The PDK used here is ASAP7 with modified .lib files: the timing, capacitance and power values were changed, while the .lef, .gds and wire RC files are unchanged. All results below are for the modified .lib, and differ from what the original PDK gives.

==> src/rtl/adder_op_sequencer_pkg.sv <==
// Shared types and constants for the adder op sequencer.
package adder_op_sequencer_pkg;
  localparam int DEF_WIDTH = 32;
  localparam int CNT_W     = 8;

  typedef enum logic [1:0] {
    S_IDLE   = 2'd0,
    S_SETTLE = 2'd1,
    S_HOLD   = 2'd2
  } state_t;
endpackage

==> src/rtl/adder_op_sequencer_settle_timer.sv <==
// Settle-window down-counter: loads on accept, counts to zero, flags the capture cycle.
import adder_op_sequencer_pkg::*;

module adder_op_sequencer_settle_timer (
  input  logic             clk,
  input  logic             rst,
  input  logic             load,
  input  logic [CNT_W-1:0] load_val,
  output logic             done
);
  logic [CNT_W-1:0] cnt;

  // Load on accept; otherwise decrement until zero and park there.
  always_ff @(posedge clk) begin
    if (rst)             cnt <= '0;
    else if (load)       cnt <= load_val;
    else if (cnt != '0)  cnt <= cnt - CNT_W'(1);
  end

  // The edge on which cnt==1 is the last cycle of the settle window.
  assign done = (cnt == CNT_W'(1));
endmodule

==> src/rtl/adder_op_sequencer.sv <==
// Clocked front/back stage around an external ripple add/sub datapath:
// holds operands stable for SETTLE_CYCLES, then captures sum and flags.
import adder_op_sequencer_pkg::*;

module adder_op_sequencer #(
  parameter int WIDTH         = DEF_WIDTH,
  parameter int SETTLE_CYCLES = 8
) (
  input  logic             clk,
  input  logic             rst,
  input  logic             in_valid,
  output logic             in_ready,
  input  logic [WIDTH-1:0] in_a,
  input  logic [WIDTH-1:0] in_b,
  input  logic             in_sub,
  output logic [WIDTH-1:0] add_x,
  output logic [WIDTH-1:0] add_y,
  output logic             add_cin,
  input  logic [WIDTH-1:0] add_s,
  input  logic             add_v,
  output logic             out_valid,
  input  logic             out_ready,
  output logic [WIDTH-1:0] out_sum,
  output logic             out_v,
  output logic             out_z,
  output logic             out_n
);
  generate
    if (SETTLE_CYCLES < 1 || SETTLE_CYCLES > 255) begin : g_bad_settle
      $error("adder_op_sequencer: SETTLE_CYCLES must be in 1..255");
    end
  endgenerate

  state_t state, state_nxt;
  logic   accept, capture, done;

  assign accept  = in_valid & in_ready;
  assign capture = (state == S_SETTLE) & done;

  adder_op_sequencer_settle_timer u_timer (
    .clk      (clk),
    .rst      (rst),
    .load     (accept),
    .load_val (CNT_W'(SETTLE_CYCLES)),
    .done     (done)
  );

  // State register.
  always_ff @(posedge clk) begin
    if (rst) state <= S_IDLE;
    else     state <= state_nxt;
  end

  // Next state and handshake decode; in_ready never looks at in_valid.
  always_comb begin
    state_nxt = state;
    in_ready  = 1'b0;
    out_valid = 1'b0;
    unique case (state)
      S_IDLE: begin
        in_ready = 1'b1;
        if (in_valid) state_nxt = S_SETTLE;
      end
      S_SETTLE: begin
        if (done) state_nxt = S_HOLD;
      end
      S_HOLD: begin
        out_valid = 1'b1;
        in_ready  = out_ready;
        if (out_ready) state_nxt = in_valid ? S_SETTLE : S_IDLE;
      end
      default: state_nxt = S_IDLE;
    endcase
  end

  // Adder operands change only on an accept edge, so they are stable while settling.
  always_ff @(posedge clk) begin
    if (rst) begin
      add_x   <= '0;
      add_y   <= '0;
      add_cin <= 1'b0;
    end else if (accept) begin
      add_x   <= in_a;
      add_y   <= in_b;
      add_cin <= in_sub;
    end
  end

  // Capture sum and derive flags at the end of the settle window; held through HOLD.
  always_ff @(posedge clk) begin
    if (rst) begin
      out_sum <= '0;
      out_v   <= 1'b0;
      out_z   <= 1'b0;
      out_n   <= 1'b0;
    end else if (capture) begin
      out_sum <= add_s;
      out_v   <= add_v;
      out_z   <= (add_s == '0);
      out_n   <= add_s[WIDTH-1];
    end
  end
endmodule
==> config.mk <==
export PLATFORM = asap7
export DESIGN_NAME = adder_op_sequencer
export DESIGN_NICKNAME = d
export VERILOG_FILES = /design/src/rtl/adder_op_sequencer_pkg.sv /design/src/rtl/adder_op_sequencer_settle_timer.sv /design/src/rtl/adder_op_sequencer.sv
export SDC_FILE = /design/constraint.sdc
export NUM_CORES = 1
export LEC_CHECK = 0
export ABC_CLOCK_PERIOD_IN_PS = 580
export BUFFER_PORTS_ARGS = -buffer_cell BUFx2_ASAP7_75t_R
export CORE_ASPECT_RATIO = 1.4
export CORE_MARGIN = 1
export CORE_UTILIZATION = 53
export CORNER = TC
export DETAILED_ROUTE_END_ITERATION = 10
export PLACE_DENSITY = 0.88
export SLEW_MARGIN = 20
export SYNTH_ARGS = -nofsm -noshare
export SYNTH_HDL_FRONTEND = slang
export SYNTH_SLANG_ARGS = --single-unit
export TC_NLDM_LIB_FILES = /design/modified/asap7sc7p5t_AO_RVT_TT_nldm_211120.lib /design/modified/asap7sc7p5t_INVBUF_RVT_TT_nldm_220122.lib /design/modified/asap7sc7p5t_OA_RVT_TT_nldm_211120.lib /design/modified/asap7sc7p5t_SIMPLE_RVT_TT_nldm_211120.lib /design/modified/asap7sc7p5t_SEQ_RVT_TT_nldm_220123.lib
==> constraint.sdc <==
# times in ps, capacitances in fF
create_clock -name clk -period 580 [get_ports clk]
set_clock_uncertainty 5 [all_clocks]
set_input_delay 29 -clock clk [delete_from_list [all_inputs] [get_ports clk]]
set_output_delay 29 -clock clk [all_outputs]
set_load 3 [all_outputs]
==> asap7_excerpts/config.mk <==
# Excerpt of asap7/config.mk
# A value set with ?= is a default, which the design's own settings replace.
export DONT_USE_CELLS          = *x1p*_ASAP7* *xp*_ASAP7*
export DONT_USE_CELLS          += SDF* ICG*
export PLACE_DENSITY ?= 0.60
export MIN_ROUTING_LAYER       ?= M2
export MIN_CLK_ROUTING_LAYER   ?= M4
export MAX_ROUTING_LAYER       ?= M7
==> asap7_excerpts/tech.lef <==
# Excerpt of asap7/lef/asap7_tech_1x_201209.lef
LAYER M1
  TYPE ROUTING ;
  DIRECTION VERTICAL ;
  PITCH 0.036 ;
  WIDTH 0.018 ;
END M1
LAYER M2
  TYPE ROUTING ;
  DIRECTION HORIZONTAL ;
  WIDTH 0.018 ;
  PITCH 0.045 0.036 ;
END M2
LAYER M3
  TYPE ROUTING ;
  DIRECTION VERTICAL ;
  PITCH 0.036 ;
  WIDTH 0.018 ;
END M3
LAYER M4
  TYPE ROUTING ;
  DIRECTION HORIZONTAL ;
  PITCH 0.048 ;
  WIDTH 0.024 ;
END M4
LAYER M5
  TYPE ROUTING ;
  DIRECTION VERTICAL ;
  PITCH 0.048 ;
  WIDTH 0.024 ;
END M5
LAYER M6
  TYPE ROUTING ;
  DIRECTION HORIZONTAL ;
  PITCH 0.064 ;
  WIDTH 0.032 ;
END M6
LAYER M7
  TYPE ROUTING ;
  DIRECTION VERTICAL ;
  PITCH 0.064 ;
  WIDTH 0.032 ;
  TYPE ROUTING ;
  DIRECTION VERTICAL ;
END M7
# Excerpt of asap7/lef/asap7sc7p5t_28_R_1x_220121a.lef
SITE asap7sc7p5t
  CLASS CORE ;
  SIZE 0.054 BY 0.270 ;
END asap7sc7p5t
==> asap7_excerpts/setRC.tcl <==
# Excerpt of asap7/setRC.tcl
# Resistance in kohm and capacitance in fF, per um of wire. Final timing uses extracted values instead.
set_layer_rc -layer M2 -resistance 4.62311E-02 -capacitance 1.84542E-01
set_layer_rc -layer M3 -resistance 3.63251E-02 -capacitance 1.53955E-01
set_layer_rc -layer M4 -resistance 2.03083E-02 -capacitance 1.89434E-01
set_layer_rc -layer M5 -resistance 1.93005E-02 -capacitance 1.71593E-01
set_layer_rc -layer M6 -resistance 1.18619E-02 -capacitance 1.76146E-01
set_layer_rc -layer M7 -resistance 1.25311E-02 -capacitance 1.47030E-01
set_wire_rc -signal -resistance 3.23151E-02 -capacitance 1.73323E-01
set_wire_rc -clock -resistance 5.13971E-02 -capacitance 1.44549E-01
==> asap7_excerpts/modified/cells.lib <==
/* modified .lib (not the original values) */
/* An excerpt, not the whole library; the values are the modified ones that the flow read. It holds,
   for a selection of cell families, the type with the most total area after synthesis. Some cells
   of the worst setup path after synthesis are included. Some of that path's arcs have their delay
   table, with only the index points near the path's slews and loads. The other tables are samples,
   cut to their first index points. All files have the units and conditions of the first. Everything
   else is left out. */
/* /design/modified/asap7sc7p5t_AO_RVT_TT_nldm_211120.lib (modified) */
library (asap7sc7p5t_AO_RVT_TT_nldm_211120) {
  delay_model : table_lookup;
  capacitive_load_unit (1,ff);
  leakage_power_unit : "1pW";
  time_unit : "1ps";
  voltage_unit : "1V";
  nom_voltage : 0.7;
  lu_table_template (delay_template_7x7_x1) {
    variable_1 : input_net_transition;
    variable_2 : total_output_net_capacitance;
  }
  cell (AO21x1_ASAP7_75t_R) {
    area : 0.08748;
    leakage_power () {
      value : 126.186;
    }
    pin (Y) {
      direction : output;
      function : "(A1 * A2) + (B)";
      timing () {
        related_pin : "A1";
        timing_sense : positive_unate;
        timing_type : combinational;
        cell_rise (delay_template_7x7_x1) {
          index_1 ("5, 10");
          index_2 ("0.72, 1.44, 2.88");
          values ( \
            "14.4725, 17.3131, 22.4747", \
            "15.4342, 18.2734, 23.4303" \
          );
        }
      }
    }
    pin (A1) {
      direction : input;
      capacitance : 0.811796;
    }
    pin (A2) {
      direction : input;
      capacitance : 0.832229;
    }
    pin (B) {
      direction : input;
      capacitance : 0.833276;
    }
  }
}
/* /design/modified/asap7sc7p5t_INVBUF_RVT_TT_nldm_220122.lib (modified) */
library (asap7sc7p5t_INVBUF_RVT_TT_nldm_211120) {
  lu_table_template (delay_template_7x7_x1) {
    variable_1 : input_net_transition;
    variable_2 : total_output_net_capacitance;
  }
  cell (BUFx2_ASAP7_75t_R) {
    area : 0.0729;
    leakage_power () {
      value : 90.0412;
    }
    pin (Y) {
      direction : output;
      function : "A";
    }
    pin (A) {
      direction : input;
      capacitance : 0.641135;
    }
  }
  cell (BUFx6f_ASAP7_75t_R) {
    area : 0.1458;
    pin (Y) {
      direction : output;
      function : "A";
      timing () {
        related_pin : "A";
        timing_sense : positive_unate;
        timing_type : combinational;
        cell_fall (delay_template_7x7_x1) {
          index_1 ("20, 40, 80, 160");
          index_2 ("5.76, 11.52");
          values ( \
            "31.4617, 36.5106", \
            "39.6671, 44.8913", \
            "51.0718, 56.5141", \
            "66.5393, 72.4898" \
          );
        }
      }
    }
    pin (A) {
      direction : input;
      capacitance : 1.44344;
    }
  }
  cell (INVx1_ASAP7_75t_R) {
    area : 0.04374;
    leakage_power () {
      value : 30.6953;
    }
    pin (Y) {
      direction : output;
      function : "!A";
      timing () {
        related_pin : "A";
        timing_sense : negative_unate;
        timing_type : combinational;
        cell_rise (delay_template_7x7_x1) {
          index_1 ("5, 10, 20");
          index_2 ("0.72, 1.44");
          values ( \
            "7.94322, 11.3174", \
            "10.0043, 13.3583", \
            "13.3322, 17.5589" \
          );
        }
      }
    }
    pin (A) {
      direction : input;
      capacitance : 0.725316;
    }
  }
}
/* /design/modified/asap7sc7p5t_OA_RVT_TT_nldm_211120.lib (modified) */
library (asap7sc7p5t_OA_RVT_TT_nldm_211120) {
  lu_table_template (delay_template_7x7_x1) {
    variable_1 : input_net_transition;
    variable_2 : total_output_net_capacitance;
  }
  power_lut_template (power_template_7x7_x1) {
    variable_1 : input_transition_time;
    variable_2 : total_output_net_capacitance;
  }
  cell (OA211x2_ASAP7_75t_R) {
    area : 0.11664;
    leakage_power () {
      value : 155.277;
    }
    pin (Y) {
      direction : output;
      function : "(A1 * B * C) + (A2 * B * C)";
      timing () {
        related_pin : "A2";
        timing_sense : positive_unate;
        timing_type : combinational;
        cell_fall (delay_template_7x7_x1) {
          index_1 ("10, 20, 40");
          index_2 ("1.44, 2.88");
          values ( \
            "39.7933, 44.5832", \
            "43.3101, 48.0947", \
            "51.3693, 56.0946" \
          );
        }
      }
      internal_power () {
        related_pin : "C";
        when : "(!A1 * A2 * B)";
        rise_power (power_template_7x7_x1) {
          index_1 ("5, 10, 20");
          index_2 ("1.44, 2.88");
          values ( \
            "0.118593, 0.122489", \
            "0.117351, 0.121334", \
            "0.116466, 0.120144" \
          );
        }
      }
    }
    pin (A1) {
      direction : input;
      capacitance : 0.702852;
    }
    pin (A2) {
      direction : input;
      capacitance : 0.744348;
    }
    pin (B) {
      direction : input;
      capacitance : 0.567089;
    }
    pin (C) {
      direction : input;
      capacitance : 0.582414;
    }
  }
}
/* /design/modified/asap7sc7p5t_SIMPLE_RVT_TT_nldm_211120.lib (modified) */
library (asap7sc7p5t_SIMPLE_RVT_TT_nldm_211120) {
  lu_table_template (delay_template_7x7_x1) {
    variable_1 : input_net_transition;
    variable_2 : total_output_net_capacitance;
  }
  power_lut_template (power_template_7x7_x1) {
    variable_1 : input_transition_time;
    variable_2 : total_output_net_capacitance;
  }
  cell (AND2x2_ASAP7_75t_R) {
    area : 0.08748;
    leakage_power () {
      value : 133.31;
    }
    pin (Y) {
      direction : output;
      function : "(A * B)";
    }
    pin (A) {
      direction : input;
      capacitance : 0.734656;
    }
    pin (B) {
      direction : input;
      capacitance : 0.800009;
    }
  }
  cell (AND4x1_ASAP7_75t_R) {
    area : 0.10206;
    pin (Y) {
      direction : output;
      function : "(A * B * C * D)";
      timing () {
        related_pin : "B";
        timing_sense : positive_unate;
        timing_type : combinational;
        cell_rise (delay_template_7x7_x1) {
          index_1 ("40, 80, 160");
          index_2 ("2.88, 5.76, 11.52");
          values ( \
            "46.2203, 58.4596, 81.3928", \
            "53.0247, 65.4615, 88.6248", \
            "62.2561, 74.75, 98.0812" \
          );
        }
      }
    }
    pin (A) {
      direction : input;
      capacitance : 0.903822;
    }
    pin (B) {
      direction : input;
      capacitance : 0.839832;
    }
    pin (C) {
      direction : input;
      capacitance : 0.834942;
    }
    pin (D) {
      direction : input;
      capacitance : 0.863024;
    }
  }
  cell (AND5x2_ASAP7_75t_R) {
    area : 0.2916;
    pin (Y) {
      direction : output;
      function : "(A * B * C * D * E)";
      timing () {
        related_pin : "E";
        timing_sense : positive_unate;
        timing_type : combinational;
        cell_rise (delay_template_7x7_x1) {
          index_1 ("20, 40, 80");
          index_2 ("5.76, 11.52");
          values ( \
            "52.1817, 65.1761", \
            "55.1754, 68.1619", \
            "59.5429, 72.6657" \
          );
        }
      }
    }
    pin (A) {
      direction : input;
      capacitance : 1.51607;
    }
    pin (B) {
      direction : input;
      capacitance : 1.44244;
    }
    pin (C) {
      direction : input;
      capacitance : 1.48628;
    }
    pin (D) {
      direction : input;
      capacitance : 1.44038;
    }
    pin (E) {
      direction : input;
      capacitance : 1.4211;
    }
  }
  cell (NAND2x2_ASAP7_75t_R) {
    area : 0.1458;
    leakage_power () {
      value : 215.316;
    }
    pin (Y) {
      direction : output;
      function : "(!A) + (!B)";
      timing () {
        related_pin : "B";
        timing_sense : negative_unate;
        timing_type : combinational;
        cell_fall (delay_template_7x7_x1) {
          index_1 ("40, 80");
          index_2 ("5.76, 11.52, 23.04");
          values ( \
            "33.3733, 47.0866, 70.7291", \
            "43.087, 61.9517, 89.9406" \
          );
        }
      }
    }
    pin (A) {
      direction : input;
      capacitance : 2.1527;
    }
    pin (B) {
      direction : input;
      capacitance : 2.28426;
    }
  }
  cell (NOR2x1_ASAP7_75t_R) {
    area : 0.08748;
    leakage_power () {
      value : 66.4709;
    }
    pin (Y) {
      direction : output;
      function : "(!A * !B)";
      timing () {
        related_pin : "A";
        timing_sense : negative_unate;
        timing_type : combinational;
        cell_rise (delay_template_7x7_x1) {
          index_1 ("5, 10, 20");
          index_2 ("0.72, 1.44");
          values ( \
            "9.30614, 12.1194", \
            "10.8138, 13.6492", \
            "13.2076, 16.3627" \
          );
        }
      }
    }
    pin (A) {
      direction : input;
      capacitance : 1.46199;
    }
    pin (B) {
      direction : input;
      capacitance : 1.48508;
    }
  }
  cell (OR2x2_ASAP7_75t_R) {
    area : 0.08748;
    leakage_power () {
      value : 129.16;
    }
    pin (Y) {
      direction : output;
      function : "(A) + (B)";
      timing () {
        related_pin : "A";
        timing_sense : positive_unate;
        timing_type : combinational;
        cell_rise (delay_template_7x7_x1) {
          index_1 ("5, 10");
          index_2 ("1.44, 2.88");
          values ( \
            "19.8115, 23.424", \
            "21.7005, 25.3301" \
          );
        }
      }
      internal_power () {
        related_pin : "B";
        rise_power (power_template_7x7_x1) {
          index_1 ("5, 10");
          index_2 ("1.44, 2.88");
          values ( \
            "0.152383, 0.160154", \
            "0.14892, 0.156632" \
          );
        }
      }
    }
    pin (A) {
      direction : input;
      capacitance : 0.719538;
    }
    pin (B) {
      direction : input;
      capacitance : 0.739485;
    }
  }
  cell (XNOR2x2_ASAP7_75t_R) {
    area : 0.16038;
    leakage_power () {
      value : 172.672;
    }
    pin (Y) {
      direction : output;
      function : "(A * B) + (!A * !B)";
      timing () {
        related_pin : "A";
        timing_sense : positive_unate;
        timing_type : combinational;
        when : "B";
        cell_rise (delay_template_7x7_x1) {
          index_1 ("5, 10");
          index_2 ("1.44, 2.88, 5.76");
          values ( \
            "18.769, 21.9366, 27.3763", \
            "19.7586, 22.9258, 28.3665" \
          );
        }
      }
    }
    pin (A) {
      direction : input;
      capacitance : 1.05047;
    }
    pin (B) {
      direction : input;
      capacitance : 1.01558;
    }
  }
}
/* /design/modified/asap7sc7p5t_SEQ_RVT_TT_nldm_220123.lib (modified) */
library (asap7sc7p5t_SEQ_RVT_TT_nldm_220123) {
  lu_table_template (delay_template_7x7) {
    variable_1 : input_net_transition;
    variable_2 : total_output_net_capacitance;
  }
  power_lut_template (passive_power_template_7x1) {
    variable_1 : input_transition_time;
  }
  cell (DFFHQNx1_ASAP7_75t_R) {
    area : 0.2916;
    leakage_power () {
      value : 160.816;
    }
    pin (QN) {
      direction : output;
      function : "IQN";
      timing () {
        related_pin : "CLK";
        timing_sense : non_unate;
        timing_type : rising_edge;
        cell_rise (delay_template_7x7) {
          index_1 ("5, 10, 20");
          index_2 ("1.44, 2.88, 5.76");
          values ( \
            "47.1002, 54.3224, 66.4323", \
            "48.6756, 55.8993, 68.0076", \
            "51.642, 58.8648, 70.9741" \
          );
        }
      }
    }
    pin (CLK) {
      direction : input;
      capacitance : 0.479483;
      internal_power () {
        when : "(!D * !QN)";
        fall_power (passive_power_template_7x1) {
          index_1 ("5, 10");
          values ( \
            "0.338564, 0.336539" \
          );
        }
      }
    }
    pin (D) {
      direction : input;
      capacitance : 0.56441;
    }
    ff (IQN,IQNN) {
      clocked_on : "CLK";
      next_state : "!D";
    }
  }
}
Results with the modified .lib:
# After elaboration in Yosys (flattened, before gate mapping)
# Index checks and enable logic that the tools add are counted.
# word_totals
regBits	110
output_inout_bits	102
# classes
n_addsub	1
eq_ne	6
muxes	9
n_bitwise	2
n_reduce_logical	6
# ops
operator	count
zero test 32 bit	1
equality test 8 x 1 -> 1 bit, second input constant	1
two-way mux 4 bit	2
nonzero test 8 bit	1
subtractor 8 x 1 -> 8 bit, second input constant	1
two-way mux 2 bit	3
!= test 2 bit, second input constant	3
one-hot mux 2 bit (3 select lines)	1
AND reduction 3 bit	1
bitwise AND 1 bit	2
equality test 2 x 1 -> 1 bit, second input constant	1
equality test 2 bit, second input constant	1
zero test 2 bit	1
two-way mux 1 bit	2
one-hot mux 1 bit (2 select lines)	1
nonzero test 2 bit	1
OR reduction 2 bit	1

# Logic depth before layout (Yosys ltp)
# logic_depth
depth_word	4
mapped_depth	6

# Hierarchy
# From an unflattened synthesis, not the netlist that was laid out.
# unflattened
cells_unflattened	519
hier_area_um2	67.680
# by_module_without_submodules
mod	n_inst	cells_each	area_per_inst_um2	seq_area_each_um2
adder_op_sequencer	1	464	60.551	29.452
adder_op_sequencer_settle_timer	1	55	7.130	2.333

# Worst setup path after synthesis
# No wires, ideal clock.
# synth_timing
path_kind	flip-flop to flip-flop
start	reg u_timer.cnt[4]
end	reg out_sum[23]
arrival_time_ps	293.6
path_slack_ps	274.6
stages_incl_launch_ff	6
n_path_buf	1
cell_sequence	DFFHQNx1 -> AND4x1 -> AND5x2 -> NAND2x2 -> BUFx6f -> OA211x2
# synth_via
elab_chain_cells	2
# synth_rtl
element	line	text
start: declaration	adder_op_sequencer_settle_timer.sv:11	logic [CNT_W-1:0] cnt;
start signal: assignment	adder_op_sequencer_settle_timer.sv:16	else if (load) cnt <= load_val;
start signal: assignment	adder_op_sequencer_settle_timer.sv:17	else if (cnt != '0) cnt <= cnt - CNT_W'(1);
equality test 8 x 1 -> 1 bit	adder_op_sequencer_settle_timer.sv:21	assign done = (cnt == CNT_W'(1));
bitwise AND 1 bit	adder_op_sequencer.sv:38	assign capture = (state == S_SETTLE) & done;
end signal: assignment	adder_op_sequencer.sv:97	out_sum <= add_s;
end: declaration	adder_op_sequencer.sv:23	output logic [WIDTH-1:0] out_sum,
# No other way between the ends.
# A chain may end at the register's enable or synchronous reset.

# Worst setup path in the final report
# layout_timing
start	reg state[0]
end	reg out_sum[2]
# layout_via
elab_chain_cells	2
# layout_rtl
element	line	text
start: declaration	adder_op_sequencer.sv:34	state_t state, state_nxt;
start signal: assignment	adder_op_sequencer.sv:51	else state <= state_nxt;
equality test 2 x 1 -> 1 bit	adder_op_sequencer.sv:38	
bitwise AND 1 bit	adder_op_sequencer.sv:38	
# No other way between the ends.

# The excerpt's cells in the synthesized netlist
# synth_cells_by_type
cell	count	area_um2
DFFHQNx1	109	31.784
OA211x2	98	11.431
OR2x2	67	5.861
INVx1	104	4.549
AO21x1	34	2.974
BUFx2	28	2.041
AND2x2	7	0.612
BUFx6f	4	0.583
XNOR2x2	2	0.321
AND5x2	1	0.292
NAND2x2	2	0.292
AND4x1	2	0.204
NOR2x1	2	0.175
other types (9)	32	3.295
all cells	492	64.414

# Cell delays on the worst setup path before layout
# No wires, ideal clock.
# synth_path_start
path_kind	flip-flop to flip-flop
launch_clk_at_ps	0.0
# synth_arcs
cell	pins	edges	in_slew_ps	output_load_fF	cell_delay_ps	t_out_ps
DFFHQNx1	CLK -> QN	rise -> rise	0.0	3.88	56.9	56.9
AND4x1	B -> Y	rise -> rise	41.2	3.33	48.4	105.3
AND5x2	E -> Y	rise -> rise	36.8	8.37	60.6	165.9
NAND2x2	B -> Y	rise -> fall	46.0	8.05	40.6	206.5
BUFx6f	A -> Y	fall -> fall	51.1	9.16	45.9	252.4
OA211x2	A2 -> Y	fall -> fall	22.0	0.56	41.2	293.6
# synth_capture
arrival_time_ps	293.6
required_ps	568.2
path_slack_ps	274.6

Results with the modified .lib:
==> results.md <==
* Family with the most delay on the worst path: simple AND/OR/NAND/NOR gates
* Clock sinks at 109
* Most frequent cells in the layout: BUFx2, DFFHQNx1, INVx1, OA211x2, OR2x2
* Power density cells at between 5000 and 6000 nW/um^2
* Core footprint at 120 sq um
* RSZ-0062 raised after global routing: false
* GRT overflow at 0
* H-tree lvl count at 3
* First-pass GRT wire length at 2680 microns
* Final hold vios at 0
* Synthesized cell area at approximately 64 sq um
* Register area at 31.8 sq um
* Worst Path Buf+Inv at 3
* CTS tree: built
* Io pins at 204
* Top cell type's share of synthesized area at slightly below 50%
* Most common cell after layout, fill and taps aside: BUFx2
* Critical Path RT at 654 ps
* Via count at 5,847
* Final WS setup at roughly 160 ps
* Reg-to-Reg End: out_sum[2]$_SDFFE_PP0P_
* Cts bufs inserted at 9
* Routed Antenna Nets at 0
* Status: finished, final reports clean
* Worst path slowest cell: AND2x2
* HPWL after detailed placement at 1130 microns
* Syn nets at 594
* Switching share of total power at 43.1%
* Cells after synthesis at 492
* I/O Buffers at 203
* Period utilisation layout at ~72%
* Initial Util at 53.5%
* Diode count at 0
* Maxcap violations at 0
* GRT Total Usage at approximately 12%
* Pleak at ~67 nW
* Vias in the first global route at 5,759
* Die area at 170 sq um
* Die Wd at 11.3 microns
* Site Rows at 48
* DP Worst Slack at 159 ps
* Int Power at about 0.3 mW
* Root buf cell: BUFx4
* Rel. slew slack at 41.1%
* CP Depth at 6
* Initial DRC count at approximately 170
* Simple-gate portion of the synthesized area at 14.0%
* Comb power frac at between 40% and 50%
* Adder-Cell Fraction of Synth Area at 0%
* Clk pwr share at 24.7%
* Syn avg cell area at 0.131 sq um
* GPL Wtd Cong at ~0.56
* Yosys top cell by area: DFFHQNx1
* Max incr delay on CP at 74 ps
* # fillers at 475
* Critical path fanouts, max at 35
* Unique cell type count in the Yosys netlist at 22
* RR Startpoint: state[0]$_SDFFE_PP0P_
* Measured slew at the worst slew-check pin at 188 ps
* Post-synthesis compound-gate area fraction at 24.5%
* Clk slew on worst S/H paths at 41 ps
* FF+latch count, synth at 109
* Post-CTS Setup Bufs at 0
* Main combinational cell family by area after synthesis: compound AO/OA/AOI/OAI gates
* Worst Setup SP: state[0]$_SDFFE_PP0P_
* Worst VDD drop at 2.05 mV
* Worst-Skew Late Latency at 93 ps
* Final Critical Period at 419 ps
* Cell types occupying the most area after synthesis: DFFHQNx1, OA211x2, OR2x2
* WL/cell at 1.92 microns
* Max Clk Rate at 2380 MHz
* Clock Tree Buf Depth at 2
* FF-to-FF path depth at 6
* DRC viols at 0
* Sum Neg Setup Slack at 0 ps
* Share of layout cells above drive strength 1 at roughly 67%
* HP Class: in -> reg
* R2r setup slk at 161 ps
* Setup CP Type: reg -> reg
* Crit-path cells: INVx1, AND2x2, NAND2x2, BUFx10, BUFx6f, OA211x2
* Startpoint types: flip-flop
* Largest net degree at the start of global routing at 43
* Sequential fraction of the synthesis area at 49.3%
* NumNets Final at a little over 900
* Final wirelength at approximately 1800 microns
* Xor/xnor cell area share of the yosys netlist at less than 1%
* Area of the multi-input gates at 25.1 sq um
* Final Max Slew Viols at 0
* CP endpoint kind: flip-flop
* Area grow syn2layout at 43.6%
* Seq pwr share at 34.2%
* Yosys warns at 1
* Switching pwr at 0.224 mW
* Via-per-instance ratio at 6.40
* # setup viols final at 0
* Drt pass-1 iters at 4
* Crit path arrival time at 493 ps
* CP endpoint: out_sum[2]$_SDFFE_PP0P_
* Die outline height at 15.0 microns
## layer usage
layer / vias up / track usage (%) / wire length, microns
M7: - / 0 / 0
M3: 519 / 25.4 / 870
M2: 2962 / 24.4 / 532
M1: 2258 / - / -
M5: 0 / 4.51 / 94
M4: 108 / 5.03 / 254
M6: 0 / 0 / 0
## tightest hold or removal path: cells and delay by family
family / cells / cell delay [ps]
and+or+nand+nor: 2 / 40
buffers and inverters: 2 / 44
AOI/OAI and AO/OA: 1 / 14
## cells by family after synthesis
family	Yosys count
xor+xnor	2
buf+inv	140
flops	109
compound gates	144
simple gates	97
## worst min-delay path by stage
stage | from | end | slack (ps) | depth (start not counted)
2_1_floorplan | out_ready | state[1]$_SDFFE_PP0P_ | 39 | 2
3_3_place_gp | u_timer.cnt[6]$_SDFFE_PP0P_ | u_timer.cnt[7]$_SDFFE_PP0P_ | 51 | 1
3_5_place_dp | u_timer.cnt[6]$_SDFFE_PP0P_ | u_timer.cnt[7]$_SDFFE_PP0P_ | 54 | 1
4_1_cts | add_s[0] | out_sum[0]$_SDFFE_PP0P_ | 0.3 | 3
5_1_grt | add_s[6] | out_z$_SDFFE_PP0P_ | 6 | 5
6_report | add_s[6] | out_z$_SDFFE_PP0P_ | 11 | 5
## timing repair
| item | in CTS | in global routing |
|---|---|---|
| gates resized for setup | 0 | 0 |
| hold buffers | 132 | 4 |
| endpoints found under the hold margin | 102 | 4 |
## sequential cells by signal, summed over array words and instances (netlist names)
register / cells
out_v: 1
out_z: 1
out_sum: 32
add_y: 32
state: 2
u_timer.cnt: 8
add_cin: 1
add_x: 32
## synth_stat cells, drive strengths merged
cell type	count
DFFHQN	109
INV	104
OA211	98
OR2	67
BUF	36
AO21	34
AND2	7
OR4	7
OA21	5
AOI21	4
OR3	4
AND3	3
AND4	2
NAND2	2
NOR2	2
OAI21	2
OR5	2
XNOR2	2
AND5	1
AOI211	1
## cell type report
class	count	area share [%]
Tap cell	96	3.03
Timing Repair Buffer	346	28.1
Inverter	104	4.95
Multi-Input combinational cell	243	27.1
Clock buffer	16	2.41
Sequential cell	109	34.4
## through the flow
step	hold slack, ps	util, %	total power, mW	instances	cell area (sq um)
2_1_floorplan	39.5	-	0.335	492	64.4
3_3_place_gp	51.5	66.0	0.374	758	79.4
3_5_place_dp	53.6	66.5	0.380	760	80.0
4_1_cts	0.250	76.3	0.516	908	91.9
5_1_grt	6.02	76.9	0.537	914	92.5
6_report	11.2	76.9	0.521	914	92.5
## power groups by stage
stage               clock network (mW)  registers [mW]  logic (mW)
finish                           0.129           0.178       0.214
detailed placement                   0           0.184       0.196
floorplan                            0           0.180       0.155
CTS                              0.128           0.178       0.209
global placement                     0           0.183       0.191
global route                     0.135           0.180       0.222
No activity file was read; power rests on OpenSTA's default activity.
